--- src/rtl/alu_seq_pkg.sv ---
// -----------------------------------------------------------------------------
// alu_seq_pkg -- shared definitions for the sequential ALU core.
//
// Contents:
//   OP_AND..OP_MUL  3-bit opcode constants (110/111 are illegal)
//   state_t         control FSM state encoding (ST_MULT only exists when the
//                   multiplier is built, i.e. with ALU_SEQ_MULT_EN defined)
//   flags_t         carry / zero / err flag bundle, independent of WIDTH
//   FLAGS_CLEAR     all flags low (reset value)
//   FLAGS_ILLEGAL   flag pattern presented for an illegal opcode
//   op_is_mul()     opcode decode for the multiplier (ALU_SEQ_MULT_EN only)
//
// Configuration macro: ALU_SEQ_MULT_EN
// -----------------------------------------------------------------------------
package alu_seq_pkg;

    localparam logic [2:0] OP_AND = 3'b000;
    localparam logic [2:0] OP_OR  = 3'b001;
    localparam logic [2:0] OP_XOR = 3'b010;
    localparam logic [2:0] OP_ADD = 3'b011;
    localparam logic [2:0] OP_SUB = 3'b100;
    localparam logic [2:0] OP_MUL = 3'b101;

    typedef enum logic [1:0] {
        ST_IDLE = 2'd0,
`ifdef ALU_SEQ_MULT_EN
        ST_MULT = 2'd1,
`endif
        ST_HOLD = 2'd2
    } state_t;

    typedef struct packed {
        logic carry;
        logic zero;
        logic err;
    } flags_t;

    localparam flags_t FLAGS_CLEAR   = '{carry: 1'b0, zero: 1'b0, err: 1'b0};
    localparam flags_t FLAGS_ILLEGAL = '{carry: 1'b0, zero: 1'b1, err: 1'b1};

`ifdef ALU_SEQ_MULT_EN
    function automatic logic op_is_mul(input logic [2:0] op);
        return op == OP_MUL;
    endfunction
`endif

endpackage

--- src/rtl/alu_seq_if.sv ---
// -----------------------------------------------------------------------------
// alu_seq_if -- request/response bundle of the sequential ALU core.
//
// Signals:
//   in_valid/in_ready          request handshake
//   op[2:0], a, b              opcode and WIDTH-bit operands
//   out_valid/out_ready        response handshake
//   result[2*WIDTH-1:0]        operation result
//   carry, zero, err           result flags
//
// Modports:
//   master  requester/consumer side (drives request, accepts response)
//   slave   ALU side (accepts request, drives response)
// -----------------------------------------------------------------------------
interface alu_seq_if #(
    parameter int WIDTH = 2
);
    logic                   in_valid;
    logic                   in_ready;
    logic [2:0]             op;
    logic [WIDTH-1:0]       a;
    logic [WIDTH-1:0]       b;
    logic                   out_valid;
    logic                   out_ready;
    logic [2*WIDTH-1:0]     result;
    logic                   carry;
    logic                   zero;
    logic                   err;

    modport master (
        output in_valid, op, a, b, out_ready,
        input  in_ready, out_valid, result, carry, zero, err
    );

    modport slave (
        input  in_valid, op, a, b, out_ready,
        output in_ready, out_valid, result, carry, zero, err
    );
endinterface

--- src/rtl/alu_seq_mult.sv ---
// -----------------------------------------------------------------------------
// alu_seq_mult -- shift-add unsigned multiplier, one partial product per cycle.
//
// Ports:
//   clk, rst      clock, synchronous active-high reset (aborts any operation)
//   start_i       latch a_i/b_i and begin a new multiplication
//   a_i, b_i      WIDTH-bit unsigned operands
//   done_o        high during the final step; product_o is the full product
//   product_o     2*WIDTH-bit product (final only while done_o is high)
//
// The final partial product is added combinationally onto product_o so the
// caller can register the complete result on the same edge as the last step.
// Only instantiated when ALU_SEQ_MULT_EN is defined.
// -----------------------------------------------------------------------------
module alu_seq_mult #(
    parameter int WIDTH = 2
) (
    input  logic                 clk,
    input  logic                 rst,
    input  logic                 start_i,
    input  logic [WIDTH-1:0]     a_i,
    input  logic [WIDTH-1:0]     b_i,
    output logic                 done_o,
    output logic [2*WIDTH-1:0]   product_o
);
    localparam int CW = $clog2(WIDTH);

    logic                 busy_q;
    logic [CW-1:0]        cnt_q;
    logic [2*WIDTH-1:0]   mcand_q;
    logic [WIDTH-1:0]     mplier_q;
    logic [2*WIDTH-1:0]   acc_q;
    logic [2*WIDTH-1:0]   partial;
    logic [2*WIDTH-1:0]   acc_d;

    // Multiplicand shifts left and multiplier shifts right every step, so the
    // current partial product always depends on mplier_q[0] only.
    assign partial   = mplier_q[0] ? mcand_q : '0;
    assign acc_d     = acc_q + partial;
    assign product_o = acc_d;
    assign done_o    = busy_q && (cnt_q == CW'(WIDTH - 1));

    always_ff @(posedge clk) begin
        if (rst) begin
            busy_q   <= 1'b0;
            cnt_q    <= '0;
            mcand_q  <= '0;
            mplier_q <= '0;
            acc_q    <= '0;
        end else if (start_i) begin
            busy_q   <= 1'b1;
            cnt_q    <= '0;
            mcand_q  <= {{WIDTH{1'b0}}, a_i};
            mplier_q <= b_i;
            acc_q    <= '0;
        end else if (busy_q) begin
            acc_q    <= acc_d;
            mcand_q  <= mcand_q << 1;
            mplier_q <= mplier_q >> 1;
            cnt_q    <= cnt_q + 1'b1;
            if (done_o) begin
                busy_q <= 1'b0;
            end
        end
    end
endmodule

--- src/rtl/alu_seq_core.sv ---
// -----------------------------------------------------------------------------
// alu_seq_core -- valid/ready ALU with 1-cycle logic/arith ops and an optional
//                 sequential shift-add multiplier.
//
// Ports:
//   clk           sole clock, rising edge
//   rst           synchronous active-high reset, aborts any operation in flight
//   bus (slave)   alu_seq_if: in_valid/in_ready, op, a, b,
//                 out_valid/out_ready, result, carry, zero, err
//
// Opcodes: AND, OR, XOR, ADD, SUB (latency 1), MUL (latency WIDTH+1),
//          110/111 illegal (result 0, zero=1, err=1, latency 1).
//
// Configuration macro: ALU_SEQ_MULT_EN
//   defined   -> MUL implemented via alu_seq_mult, ST_MULT state present
//   undefined -> opcode 101 handled as illegal, no multiplier logic
// -----------------------------------------------------------------------------
module alu_seq_core
    import alu_seq_pkg::*;
#(
    parameter int WIDTH = 2
) (
    input  logic       clk,
    input  logic       rst,
    alu_seq_if.slave   bus
);
    localparam int RW = 2 * WIDTH;

    state_t             state_q;
    logic               out_valid_q;
    logic [RW-1:0]      result_q;
    flags_t             flags_q;

    logic               in_ready;
    logic               in_fire;
    logic               out_fire;
    logic [WIDTH:0]     sum;
    logic [WIDTH:0]     diff;
    logic [RW-1:0]      alu_result_d;
    flags_t             alu_flags_d;

    // Accept in IDLE, or in HOLD when the held result retires this same cycle.
    assign in_ready = (state_q == ST_IDLE) || ((state_q == ST_HOLD) && bus.out_ready);
    assign in_fire  = bus.in_valid && in_ready;
    assign out_fire = out_valid_q && bus.out_ready;

    // Single-cycle datapath. MUL also lands in the default branch here, but
    // when the multiplier exists the FSM never registers these values for it.
    always_comb begin
        sum          = {1'b0, bus.a} + {1'b0, bus.b};
        diff         = {1'b0, bus.a} - {1'b0, bus.b};
        alu_result_d = '0;
        alu_flags_d  = FLAGS_CLEAR;
        case (bus.op)
            OP_AND: alu_result_d[WIDTH-1:0] = bus.a & bus.b;
            OP_OR:  alu_result_d[WIDTH-1:0] = bus.a | bus.b;
            OP_XOR: alu_result_d[WIDTH-1:0] = bus.a ^ bus.b;
            OP_ADD: begin
                alu_result_d[WIDTH:0] = sum;
                alu_flags_d.carry     = sum[WIDTH];
            end
            OP_SUB: begin
                // Extra top bit of the widened difference is the borrow (a < b).
                alu_result_d[WIDTH-1:0] = diff[WIDTH-1:0];
                alu_flags_d.carry       = diff[WIDTH];
            end
            default: alu_flags_d = FLAGS_ILLEGAL;
        endcase
        if (!alu_flags_d.err) begin
            alu_flags_d.zero = (alu_result_d == '0);
        end
    end

`ifdef ALU_SEQ_MULT_EN
    logic            mult_start;
    logic            mult_done;
    logic [RW-1:0]   mult_product;

    assign mult_start = in_fire && op_is_mul(bus.op);

    alu_seq_mult #(
        .WIDTH     (WIDTH)
    ) u_mult (
        .clk       (clk),
        .rst       (rst),
        .start_i   (mult_start),
        .a_i       (bus.a),
        .b_i       (bus.b),
        .done_o    (mult_done),
        .product_o (mult_product)
    );
`endif

    always_ff @(posedge clk) begin
        if (rst) begin
            state_q     <= ST_IDLE;
            out_valid_q <= 1'b0;
            result_q    <= '0;
            flags_q     <= FLAGS_CLEAR;
        end else begin
            case (state_q)
                ST_IDLE, ST_HOLD: begin
                    if (in_fire) begin
`ifdef ALU_SEQ_MULT_EN
                        if (op_is_mul(bus.op)) begin
                            state_q     <= ST_MULT;
                            out_valid_q <= 1'b0;
                        end else
`endif
                        begin
                            state_q     <= ST_HOLD;
                            out_valid_q <= 1'b1;
                            result_q    <= alu_result_d;
                            flags_q     <= alu_flags_d;
                        end
                    end else if (out_fire) begin
                        state_q     <= ST_IDLE;
                        out_valid_q <= 1'b0;
                    end
                end
`ifdef ALU_SEQ_MULT_EN
                ST_MULT: begin
                    if (mult_done) begin
                        state_q       <= ST_HOLD;
                        out_valid_q   <= 1'b1;
                        result_q      <= mult_product;
                        flags_q.carry <= |mult_product[RW-1:WIDTH];
                        flags_q.zero  <= (mult_product == '0);
                        flags_q.err   <= 1'b0;
                    end
                end
`endif
                default: begin
                    state_q     <= ST_IDLE;
                    out_valid_q <= 1'b0;
                end
            endcase
        end
    end

    assign bus.in_ready  = in_ready;
    assign bus.out_valid = out_valid_q;
    assign bus.result    = result_q;
    assign bus.carry     = flags_q.carry;
    assign bus.zero      = flags_q.zero;
    assign bus.err       = flags_q.err;
endmodule

--- src/flat_wrapper.sv ---
// flat-port wrapper written by rule: the top's interface ports become plain ports
module alu_seq_core_flat import alu_seq_pkg::*;
#(
    parameter int WIDTH = 2
)
  (clk, rst, bus_in_valid, bus_op, bus_a, bus_b, bus_out_ready, bus_in_ready, bus_out_valid, bus_result, bus_carry, bus_zero, bus_err);
  alu_seq_if #(.WIDTH(WIDTH)) bus_i ();
  input  logic clk;
  input  logic rst;
  input wire logic [$bits(bus_i.in_valid)-1:0] bus_in_valid;
  input wire logic [$bits(bus_i.op)-1:0] bus_op;
  input wire logic [$bits(bus_i.a)-1:0] bus_a;
  input wire logic [$bits(bus_i.b)-1:0] bus_b;
  input wire logic [$bits(bus_i.out_ready)-1:0] bus_out_ready;
  output wire logic [$bits(bus_i.in_ready)-1:0] bus_in_ready;
  output wire logic [$bits(bus_i.out_valid)-1:0] bus_out_valid;
  output wire logic [$bits(bus_i.result)-1:0] bus_result;
  output wire logic [$bits(bus_i.carry)-1:0] bus_carry;
  output wire logic [$bits(bus_i.zero)-1:0] bus_zero;
  output wire logic [$bits(bus_i.err)-1:0] bus_err;
  assign bus_i.in_valid = bus_in_valid;
  assign bus_i.op = bus_op;
  assign bus_i.a = bus_a;
  assign bus_i.b = bus_b;
  assign bus_i.out_ready = bus_out_ready;
  assign bus_in_ready = bus_i.in_ready;
  assign bus_out_valid = bus_i.out_valid;
  assign bus_result = bus_i.result;
  assign bus_carry = bus_i.carry;
  assign bus_zero = bus_i.zero;
  assign bus_err = bus_i.err;
  alu_seq_core #(.WIDTH(WIDTH)) u_core (.clk(clk), .rst(rst), .bus(bus_i));
endmodule
--- config.mk ---
export PLATFORM = asap7
export DESIGN_NAME = alu_seq_core_flat
export DESIGN_NICKNAME = d
export VERILOG_FILES = /design/src/rtl/alu_seq_pkg.sv /design/src/rtl/alu_seq_if.sv /design/src/rtl/alu_seq_mult.sv /design/src/rtl/alu_seq_core.sv /design/src/flat_wrapper.sv
export SDC_FILE = /design/constraint.sdc
export NUM_CORES = 1
export LEC_CHECK = 0
export ABC_AREA = 0
export BUFFER_PORTS_ARGS = -buffer_cell BUFx2_ASAP7_75t_R
export CAP_MARGIN = 20
export CORE_MARGIN = 1
export CORE_UTILIZATION = 40
export CORNER = BC
export CTS_BUF_LIST = BUFx4_ASAP7_75t_R BUFx8_ASAP7_75t_R
export DETAILED_ROUTE_END_ITERATION = 16
export PLACE_DENSITY_LB_ADDON = 0.3
export SYNTH_ARGS = -nofsm -noshare
export SYNTH_HDL_FRONTEND = slang
export SYNTH_SLANG_ARGS = --single-unit
--- constraint.sdc ---
# times in ps, capacitances in fF
create_clock -name clk -period 230 [get_ports clk]
set_input_delay 34.5 -clock clk [delete_from_list [all_inputs] [get_ports clk]]
set_output_delay 34.5 -clock clk [all_outputs]
set_load 1 [all_outputs]
== Word level (Yosys, flattened, before mapping) ==
Index checks and enable logic that the tools add are counted.

* Add/subtract/negate cells: 2
* Equal/unequal tests: 4
* Mux-type cells: 9
* Bitwise logic cells: 4
* Reductions and logical operators: 12

{| class="wikitable"
|+ Operator list
! operator !! count
|-
| $pmux 2 s5 || 1
|-
| $eq 3x2->1 const B || 2
|-
| $logic_not 3->1 || 2
|-
| $mux 2 || 3
|-
| $reduce_or 5->1 || 1
|-
| $mux 1 || 4
|-
| $reduce_or 2->1 || 2
|-
| $add 2x2->3 || 1
|-
| $eq 3x1->1 const B || 1
|-
| $eq 3x3->1 const B || 1
|-
| $logic_and 1x1->1 || 3
|-
| $sub 2x2->3 || 1
|-
| $and 2x2->2 || 1
|-
| $logic_not 2->1 || 1
|-
| $or 2x2->2 || 1
|-
| $pmux 1 s2 || 1
|-
| $reduce_and 2->1 || 1
|-
| $reduce_bool 2->1 || 1
|-
| $xor 2x2->2 || 1
|-
| $logic_or 1x1->1 || 1
|-
| $not 1->1 || 1
|}

* Register bits: 8
* Input port bits: 11
* Output and inout bits: 9
* Logic and storage cells: 37

== Longest topological paths before layout ==
Gate-level depths: netlist of run 1.

* Depth in word-level cells: 4
* Depth in mapped cells: 6
* Gate-level depth less buffers: 6

== Least setup slack after synthesis of run 1 ==
OpenSTA, ideal clock, no wires.

* Path kind: input to register
* Start: input port bus_a[0]
* End: register u_core.flags_q (netlist bit u_core.bus.zero)
* Library setup time: 10.1 ps
* Arrival: 158.1 ps
* Data required time: 219.9 ps
* Slack: 61.8 ps
* Cell stages on the path: 6
* Path buffers: 0
* Cell sequence: INVx1 -> NAND2x1 -> FAx1 -> OR4x1 -> OA211x2 -> AO33x2

* Longest elaborated chain between the ends: 4
* Elaborated cells between the ends (all ways): 9
* Classes of those cells: add/sub: 2; mux: 3; bitwise: 3; reduce/logical: 1

{| class="wikitable"
|+ Ends and longest elaborated chain
! item !! line !! source
|-
| start: declaration || flat_wrapper.sv:12 || <nowiki>input wire logic [$bits(bus_i.a)-1:0] bus_a;</nowiki>
|-
| $sub 2x2->3, or another cell as far along || alu_seq_core.sv:51 || <nowiki>diff = {1'b0, bus.a} - {1'b0, bus.b};</nowiki>
|-
| $pmux 2 s5 or $mux 1 (tied branches) || alu_seq_core.sv:54 || <nowiki>case (bus.op)</nowiki>
|-
| $logic_not 3->1 * || alu_seq_core.sv:70 || <nowiki>alu_flags_d.zero = (alu_result_d == '0);</nowiki>
|-
| $mux 1 * || alu_seq_core.sv:69 || <nowiki>if (!alu_flags_d.err) begin</nowiki>
|-
| end signal: assignment || alu_seq_core.sv:114 || <nowiki>flags_q <= alu_flags_d;</nowiki>
|-
| end: declaration || alu_seq_core.sv:32 || <nowiki>flags_t flags_q;</nowiki>
|}

Every way passes the cells marked *; elsewhere a longest branch is shown, timed or not.
A chain may end at the register's enable or synchronous reset.

== Worst setup path in the final report of run 1 ==
Ends and elaborated chain as after synthesis.

==> results.md, run 1 <==
- Outcome: finished clean
- Sw frac: approximately 26%
- Worst-path maximum fanout: 4
- Worst IR drop on VDD: 5721 µV
- Area contributors post-synth: DFFHQNx1 (29%), INVx1 (10%), OA21x2 (7.3%), FAx1 (5.8%), AOI21x1 (5.0%)
- WP data required: 261 ps
- Post-synth cell types: 23
- Clock Tree Root: BUFx4
- CTS Sinks: 7
- Post-synth top cells: INVx1 (16), DFFHQNx1 (7), OA21x2 (5), NOR2x1 (4)
- Synthesis Warnings: 1
- Worst skew pair latency: 34 ps
- RSZ-0062 raised after global routing: false
- Initial DRT Pass Iterations: 2
- Final WL: 126 µm
- Die width: a little over 6 µm
- Final net count: 96
- Mapped cell area: roughly 7.0 µm²
- Detail Route Antenna Nets: 0
- Final slew viol count: 0
- Arrival time worst endpoint: ~180 ps
- WHS Endpoint: u_core.state_q[1]
- Final Instance Count excl. Fillers: between 100 and 150
- CTS tree: built
- Area leader, netlist: DFFHQNx1
- Cell area power density: 15730 mW/mm²
- Cts repair resizes: 0
- Hold depth: 2
- IO Pins: 20
- Die Y: approximately 6.2 µm
- R2R Path Start: u_core.state_q[1]
- Count leader, synth: INVx1
- Synth top area share: about 29%
- Placed cells: between 100 and 150
- Slew headroom: 86.82%
- Total Die Area: 38.33 µm²
- CP Launch Type: input port
- Share of layout cells above drive strength 1: a little over two fifths
- Fillers: roughly 120
- Vias post-DR: roughly 590
- Iter 0 DRT Violations: 4
- Final Cycle Share: 67.02%
- Slowest CP cell: FAx1
- Internal power: between 0.1 and 0.15 mW
- Seq/Total Area, Yosys: between 20 and 30%
- Sequential share of power: roughly a third
- Total CTS buffers: 3
- Synthesis-stage register bit count: 7
- Clock buffer depth: 2
- Ant. Diodes: 0
- Crit Reg-Reg Endpoint: u_core.bus.result[2]
- Class of the tightest hold or removal check: input port to flop
- Depth of the CTS H-tree: 1
- Rows: 15
- Max Clock Freq: 6488 MHz
- Reg2Reg Setup Slack: approximately 100 ps
- Endpoints failing setup: 0
- Avg Inst Size Synth: approximately 0.11 µm²
- Routability cong.: 0.5028
- Count of buffers from port buffering: 18
- Least-Margin Pin Slew: between 40 and 50 ps
- Clock Skew: 1.060 ps
- Setup TNS: 0 ps
- Vias in the first global route: just under 600
- Mapped Nets: 76
- Leakage Power: just over 5 nW
- WL per Instance: 1.125 µm
- Hold Buf Count CTS: 0
- Final Hold Vio Count: 0
- Clk pwr share: about two fifths
- Overall routing resource usage: just under 5%
- Detailed Place HPWL: approximately 110 µm
- Critical path class: input port to flop
- Clock transition at path regs: just under 10 ps
- Post-CTS setup buffer count: 0
- Combinational Power Share: between 20 and 30%
- Asr flop ratio synth: 0%
- Grt total ovfl: 0
- First-pass GRT wire length: between 200 and 250 µm
- Min Tclk post-route: 154.1 ps
- Max cap viols: 0
- CP startpoint: bus_a[0]
- Gate Count Post-Synth: 63
- Worst setup EP type: flop
- Vias per std cell: approximately 5.2
- Critical path, cell by cell: BUFx2, INVx1, NAND2x1, FAx1, OR4x1, OA211x2, AO33x2
- Initial Util: between 40% and 50%
- HP Start: rst
- Crit path largest cell delay: 32 ps
- Largest net degree at the start of global routing: 8
- Area delta synth->final: 33.81%
- Final hold slack: ~13 ps
- DR DRC count: 0
- Total net switching power: approximately 0.038 mW
- Worst r2r path cells: 4
- Core Area: around 17 µm²
- Most used DFF post-synth: DFFHQNx1
[worst max path at each step]
| stage | to | slack, ps |
|---|---|---|
| global route | u_core.bus.zero | 72 |
| global placement | u_core.bus.zero | 38 |
| floorplan | u_core.bus.zero | 62 |
| detailed placement | u_core.bus.zero | 36 |
| CTS | u_core.bus.zero | 76 |
| finish | u_core.bus.zero | 76 |
[worst max-delay path, delay by kind of cell]
family | cells | cell delay, ps
AOI/OAI and AO/OA | 2 | 57
adders and majority gates | 1 | 32
buffers and inverters | 2 | 24
and+or+nand+nor | 2 | 38
[cells in the final DEF, fill, tap and decap left out, drive strengths merged]
cell    count
BUF        22
INV        16
DFFHQN      7
OA21        5
NOR2        4
AND2        4
OR4         3
AOI21       3
AO21        2
OA211       2
OR3         2
FA          2
NAND2       1
OR2         1
OAI21       1
AO221       1
AND4        1
NOR3        1
AO33        1
AOI211      1
AND3        1
TIELO       1
[through the flow]
| step | setup slack, ps | util [%] | power [mW] | instance area [µm²] |
|---|---|---|---|---|
| after global routing | 71.87 | 55.84 | 0.1527 | 9.404 |
| after global placement | 38.32 | 53.42 | 0.09039 | 8.996 |
| after detailed placement | 35.95 | 53.42 | 0.09073 | 8.996 |
| after floorplan | 61.78 | - | 0.07834 | 7.028 |
| after CTS | 76.41 | 55.84 | 0.1488 | 9.404 |
| final | 75.86 | 55.84 | 0.1479 | 9.404 |
[sequential cells by signal (all words and copies together) (netlist names)]
register,flops
u_core.bus.err,1
u_core.bus.zero,1
u_core.bus.carry,1
u_core.state_q,1
u_core.bus.result,3
[power by group through the flow]
stage / Clock, mW / Combinational [mW] / Sequential (mW)
final: 0.0585 / 0.0376 / 0.0518
after global routing: 0.0610 / 0.0397 / 0.0519
after CTS: 0.0590 / 0.0379 / 0.0519
after detailed placement: 0 / 0.0377 / 0.0530
after global placement: 0 / 0.0374 / 0.0530
after floorplan: 0 / 0.0255 / 0.0529
[cell type report]
| type | instances | area (µm²) | share of cell area, % |
|---|---|---|---|
| Tie cell | 1 | 0.04374 | 0.4651 |
| Multi-Input combinational cell | 36 | 4.024 | 42.79 |
| Clock buffer | 4 | 0.4082 | 4.341 |
| Tap cell | 30 | 0.8748 | 9.302 |
| Timing Repair Buffer | 18 | 1.312 | 13.95 |
| Inverter | 16 | 0.6998 | 7.442 |
| Sequential cell | 7 | 2.041 | 21.71 |
[layer usage]
metal  track usage, %  vias up  wire [µm]
M1                  -      237          -
M3              8.475       31         57
M2              8.985      304         43
M7                  0        -          0
M5              2.281        0          8
M4              4.567       13         16
M6                  0        0          0
[logic make-up after synthesis]
| kind of cell | share of synthesized area (%) |
|---|---|
| compound gates | 26.35 |
| other cells | 0.6224 |
| simple gates | 25.10 |
| flops | 29.05 |
| fa+ha+maj | 5.809 |
| buf+inv | 13.07 |
(Power assumes the default switching activity.)
==> run 2: changes to the inputs <==
clock period = 150 ps   (was 230 ps; I/O delays follow)
==> run 2 against run 1 <==
  * Sequential share of layout area fell by 1.2 points
  * Via count rose by 0.51%
  * Critical endpoint is now bus_in_ready
  * Critical path depth fell by 5
  * Die area did not move
  * Core utilization rose by 3.4 points
  * Critical path type is now flop to output pin
  * First-iteration DRC count fell by 25%
  * Sequential cell count did not move
  * Global-route usage fell by 0.14 points
  * Combinational power rose by 69%
==> results.md, run 2 (synthesis results as in run 1) <==
- Clock Tree Root: BUFx4
- Worst setup margin: ~14 ps
- Hold Buf Count CTS: 0
- Worst IR drop on VDD: roughly 8000 µV
- WHS Endpoint: u_core.state_q[1]
- Worst-path maximum fanout: 3
- Area delta synth->final: 41.90%
- Sequential share of power: 34.3%
- Iter 0 DRT Violations: 3
- Count of buffers from port buffering: 18
- Final Instance Count excl. Fillers: roughly 120
- Max reg flops: 3
- Finished layout cell area: 9.973 µm²
- Clock Skew: 0.5613 ps
- Sw frac: approximately 25%
- CTS tree: built
- Die Y: about 6.2 µm
- Ant. Diodes: 0
- Leakage Power: between 5 and 6 nW
- First-pass GRT wire length: around 200 µm
- Crit Reg-Reg Endpoint: u_core.bus.result[2]
- Final net count: ~100
- WL per Instance: between 1 and 1.5 µm
- Arrival time worst endpoint: approximately 110 ps
- Combinational Power Share: between 20% and 30%
- Worst skew pair latency: about 34 ps
- R2R Path Start: u_core.state_q[1]
- Outcome: finished clean
- Internal power: approximately 0.17 mW
- Clock transition at path regs: approximately 9.1 ps
- Total Die Area: around 38 µm²
- Cell area power density: 23260 mW/mm²
- Pre-CTS setup slack: -25.89 ps
- Cts repair resizes: 0
- Placed cells: around 110
- Reg2Reg Setup Slack: approximately 23 ps
- Grt total ovfl: 0
- Total CTS buffers: 3
- Clock buffer depth: 2
- Endpoints failing setup: 0
- Max Clock Freq: between 7000 and 8000 MHz
- Depth of the CTS H-tree: 1
- Initial DRT Pass Iterations: 2
- Final WL: approximately 130 µm
- Worst setup EP type: output pin
- Most common cell after layout, fill and taps aside: BUFx2
- Area after DPL: roughly 9.6 µm²
- Vias in the first global route: 590
- Routability cong.: 0.4748
- Detail Route Antenna Nets: 0
- WP data required: 128 ps
- Least-Margin Pin Slew: a little over 40 ps
- Max cap viols: 0
- Final Cycle Share: roughly 90%
- RSZ-0062 raised after global routing: false
- Hold depth: 2
- Rows: 15
- Share of layout cells above drive strength 1: 48.28%
- Slew headroom: ~87%
- IO Pins: 20
- Final slew viol count: 0
- Clk pwr share: 38.3%
- Final Hold Vio Count: 0
- Total net switching power: between 0.05 and 0.06 mW
- Die width: just over 6 µm
- Largest net degree at the start of global routing: 8
- Core Area: 16.84 µm²
- Overall routing resource usage: between 4 and 5%
- Vias post-DR: 588
- Post-CTS setup buffer count: 0
- Worst r2r path cells: 4
- Critical path class: flop to output pin
- Initial Util: 41.73%
- Class of the tightest hold or removal check: input port to flop
- Detailed Place HPWL: ~110 µm
- CP Launch Type: flop
- CTS Sinks: 7
- Most frequent cells in the layout: BUFx2 (18), INVx1 (15), DFFHQNx1 (7)
- DR DRC count: 0
- Vias per std cell: 5.026
- Min Tclk post-route: approximately 140 ps
- HP Start: rst
[run 2: changes by cell type in the layout (fill, tap and decap cells not counted)]
cell     delta
BUFx3       +4
NAND2x2     +1
INVx2       +1
BUFx6f      +1
INVx1       -1
NAND2x1     -1
[run 2: critical path, cell delays in order, from the launching register on]
cell	delay, ps
DFFHQNx1	42
OR2x2	22
BUFx2	15
[run 2: worst max path at each step]
stage | to | depth (start not counted) | slack, ps | start
after floorplan | u_core.bus.zero | 5 | -4 | bus_b[0]
after global placement | u_core.bus.zero | 7 | -25 | bus_a[0]
after detailed placement | u_core.bus.zero | 6 | -26 | bus_b[0]
after CTS | bus_in_ready | 2 | 14 | u_core.state_q[1]
after global routing | bus_in_ready | 2 | 11 | u_core.state_q[1]
final | bus_in_ready | 2 | 14 | u_core.state_q[1]
[run 2: cell type report]
type | instances | area [µm²]
clock buffers | 4 | 0.4082
fillers | 103 | 6.867
inverters | 16 | 0.7144
multi-input cells | 36 | 4.082
flip-flops and latches | 7 | 2.041
well taps | 30 | 0.8748
tie cells | 1 | 0.04374
repair buffers | 23 | 1.808
[run 2: metrics by stage]
step | TNS, ps | hold WS [ps] | total power [mW] | utilization (%)
2_1_floorplan | -3.735 | 24.17 | 0.1207 | -
3_5_place_dp | -52.36 | 37.28 | 0.1453 | 56.80
3_3_place_gp | -49.31 | 37.07 | 0.1449 | 56.80
5_1_grt | 0 | 1.523 | 0.2396 | 59.22
4_1_cts | 0 | 0.8673 | 0.2336 | 59.22
6_report | 0 | 1.167 | 0.2320 | 59.22
[run 2: power groups by stage]
| stage | clock (mW) | sequential [mW] | combinational (mW) |
|---|---|---|---|
| 2_1_floorplan | 0 | 0.0811 | 0.0396 |
| 3_3_place_gp | 0 | 0.0812 | 0.0637 |
| 3_5_place_dp | 0 | 0.0813 | 0.0640 |
| 4_1_cts | 0.0899 | 0.0796 | 0.0642 |
| 5_1_grt | 0.0932 | 0.0797 | 0.0667 |
| 6_report | 0.0888 | 0.0796 | 0.0636 |
[run 2: metal layers]
metal | vias to the layer above | wire [µm] | part of all wire (%) | track usage [%]
M5 | 0 | 11 | 8.8 | 3.241
M4 | 15 | 16 | 13 | 4.567
M6 | 0 | 0 | 0 | 0
M1 | 248 | - | - | -
M2 | 288 | 44 | 35 | 7.856
M7 | - | 0 | 0 | 0
M3 | 37 | 53 | 42 | 8.118
==> run 3: changes to the inputs <==
SYNTH_HIERARCHICAL = 1   (was default)
SYNTH_MINIMUM_KEEP_SIZE = 0   (was default)
==> run 3 against run 2 <==
  * Wire length grew 4.0%
  * Critical path depth increased by 2
  * Worst setup slack better by 1.8 ps
  * Hold slack better by 4.4 ps
  * Total power fell by 0.57%
  * Core utilization down 2.2 points
  * Fmax increased by 1.3%
==> results.md, run 3 <==
- Avg Inst Size Synth: about 0.12 µm²
- Initial Util: a little over two fifths
- Worst setup margin: between 15 and 20 ps
- Area contributors post-synth: DFFHQNx1 (27%), INVx1 (8.6%), AND2x2 (6.9%), FAx1 (5.4%), AOI211x1 (4.6%)
- CP startpoint: u_core/state_q[1]
- Grt total ovfl: 0
- Iter 0 DRT Violations: 5
- Post-synth cell types: 28
- Count leader, synth: INVx1
- Slowest CP cell: DFFHQNx1
- Seq/Total Area, Yosys: a little over a quarter
- Final slew viol count: 0
- CTS tree: built
- Final Instance Count excl. Fillers: 116
- Vias in the first global route: just over 600
- Worst IR drop on VDD: between 10000 and 15000 µV
- Final core utilization: 57.00%
- Min Tclk post-route: about 130 ps
- Pre-CTS setup slack: -16.47 ps
- DR DRC count: 0
- Overall routing resource usage: ~4.6%
- Largest net degree at the start of global routing: 10
- Worst-path maximum fanout: 6
- Area delta synth->final: 31.03%
- Initial DRT Pass Iterations: 2
- Arrival time worst endpoint: ~160 ps
- Mapped Nets: 77
- M4 routed WL: 11 µm
- Worst r2r path cells: 4
- Synthesis-stage register bit count: 7
- Most common cell after layout, fill and taps aside: BUFx2
- CTS Sinks: 7
- Ant. Diodes: 0
- Depth of the CTS H-tree: 1
- Share of layout cells above drive strength 1: 52.33%
- Core Area: approximately 17 µm²
- Most used DFF post-synth: DFFHQNx1
- Max reg flops: 3
- Gate Count Post-Synth: 64
- Rows: 15
- Worst Setup EP: u_core/bus.zero
- Endpoints failing setup: 0
- Cts repair resizes: 0
- R2R Path Start: u_core/state_q[1]
- Area leader, netlist: DFFHQNx1
- Final WL: between 100 and 150 µm
- Detail Route Antenna Nets: 0
- Total Die Area: 40.46 µm²
- Clock Tree Root: BUFx4
- Asr flop ratio synth: 0%
- Crit path largest cell delay: approximately 38 ps
- Reg2Reg Setup Slack: around 16 ps
- Critical path, cell by cell: OR2x2, AND2x2, AND3x1, AO33x2
- Cell area power density: 23130 mW/mm²
- Max Clock Freq: roughly 7500 MHz
- Worst setup EP type: flop
- Clock transition at path regs: 9 ps
- Clock buffer depth: 2
- WP data required: between 150 and 200 ps
- Max cap viols: 0
- Placed cells: 111
- Vias per std cell: 5.190
- Count of buffers from port buffering: 18
- Least-Margin Pin Slew: 27.37 ps
- M3 Wirelength: 60 µm
- Mapped cell area: between 7 and 8 µm²
- Synthesis Warnings: 33
- Vias post-DR: 602
- Final Hold Vio Count: 0
- Outcome: finished clean
- Synth top area share: between 20% and 30%
- Post-CTS setup buffer count: 0
- Most frequent cells in the layout: BUFx2 (19), INVx1 (15), DFFHQNx1 (7)
- Routed M2 length: 45 µm
- IO Pins: 20
- Worst skew pair latency: about 34 ps
- CP Launch Type: flop
- WL per Instance: between 1 and 1.5 µm
- Crit Reg-Reg Endpoint: u_core/bus.zero
- RSZ-0062 raised after global routing: false
- Clock Skew: between 0.6 and 0.7 ps
- Slew headroom: between 90 and 100%
- Final net count: 100
- Die Y: approximately 6.4 µm
- Post-synth top cells: INVx1 (15), DFFHQNx1 (7), AND2x2 (6), NAND2x1 (3), OA211x2 (3)
- First-pass GRT wire length: 236 µm
- Die width: roughly 6.4 µm
- Leakage Power: 5.724 nW
- Routability cong.: 0.4769
- Detailed Place HPWL: approximately 110 µm
- Critical path class: flop to flop
- Class of the tightest hold or removal check: input port to flop
- Final Cycle Share: 89.29%
- Total CTS buffers: 3
-- run 3: cell count changes after synthesis, moves of 2 or more --
cell     before  now
AND2x2        3    6
AOI21x1       3    1
BUFx2         3    1
BUFx3         0    2
NAND2x1       1    3
NOR2x1        4    1
OA21x2        5    2
OR3x1         2    0
OR4x2         0    2
-- run 3: cells by family after synthesis --
kind of cell    after synthesis  synth area share, %
flops                         7                26.82
simple gates                 20                26.05
compound gates               14                23.95
other cells                   1               0.5747
buf+inv                      20                17.24
fa+ha+maj                     2                5.364
-- run 3: layout make-up --
cell class	instances	area [µm²]
Timing Repair Buffer	23	1.735
Inverter	15	0.6561
Tie cell	1	0.04374
Tap cell	30	0.8748
Fill cell	116	7.523
Clock buffer	4	0.4082
Multi-Input combinational cell	36	4.214
Sequential cell	7	2.041
-- run 3: how the worst min path moves through the flow --
stage,start,endpoint,slack (ps),depth (start not counted)
final,bus_in_valid,u_core/state_q[1],6,3
after global routing,bus_in_valid,u_core/state_q[1],6,3
after CTS,bus_in_valid,u_core/state_q[1],5,3
after detailed placement,rst,u_core/state_q[1],34,2
after global placement,rst,u_core/state_q[1],34,2
after floorplan,rst,u_core/state_q[1],17,1
-- run 3: power breakdown --
group,internal [mW],switching (mW),total [mW]
Combinational,0.0328,0.0301,0.0629
Sequential,0.0772,0.00190,0.0791
Clock,0.0630,0.0256,0.0886
Total,0.173,0.0576,0.231
-- run 3: what timing repair did --
item,4_1_cts,5_1_grt
setup endpoints to repair,0,0
hold buffers,1,0
hold endpoints to repair,3,0
-- run 3: layer usage --
layer	part of all wire (%)	up-vias	track usage, %
M7	0	-	0
M6	0	0	0
M5	8.5	0	3.128
M4	8.5	16	3.163
M3	46	40	8.456
M2	35	296	8.148
M1	-	250	-
-- run 3: through the flow --
step	setup TNS, ps	total power [mW]	hold slack [ps]	cell area [µm²]
finish	0	0.2307	5.587	9.973
global route	0	0.2385	5.621	9.973
CTS	0	0.2320	5.162	9.973
detailed placement	-31.60	0.1435	34.02	9.492
global placement	-28.26	0.1429	33.56	9.492
floorplan	0	0.1258	17.23	7.611
-- run 3: worst max-delay path, delay by kind of cell (launching register included) --
family | cells | cell delay (ps)
compound gates | 1 | 21
flops | 1 | 38
simple gates | 3 | 65
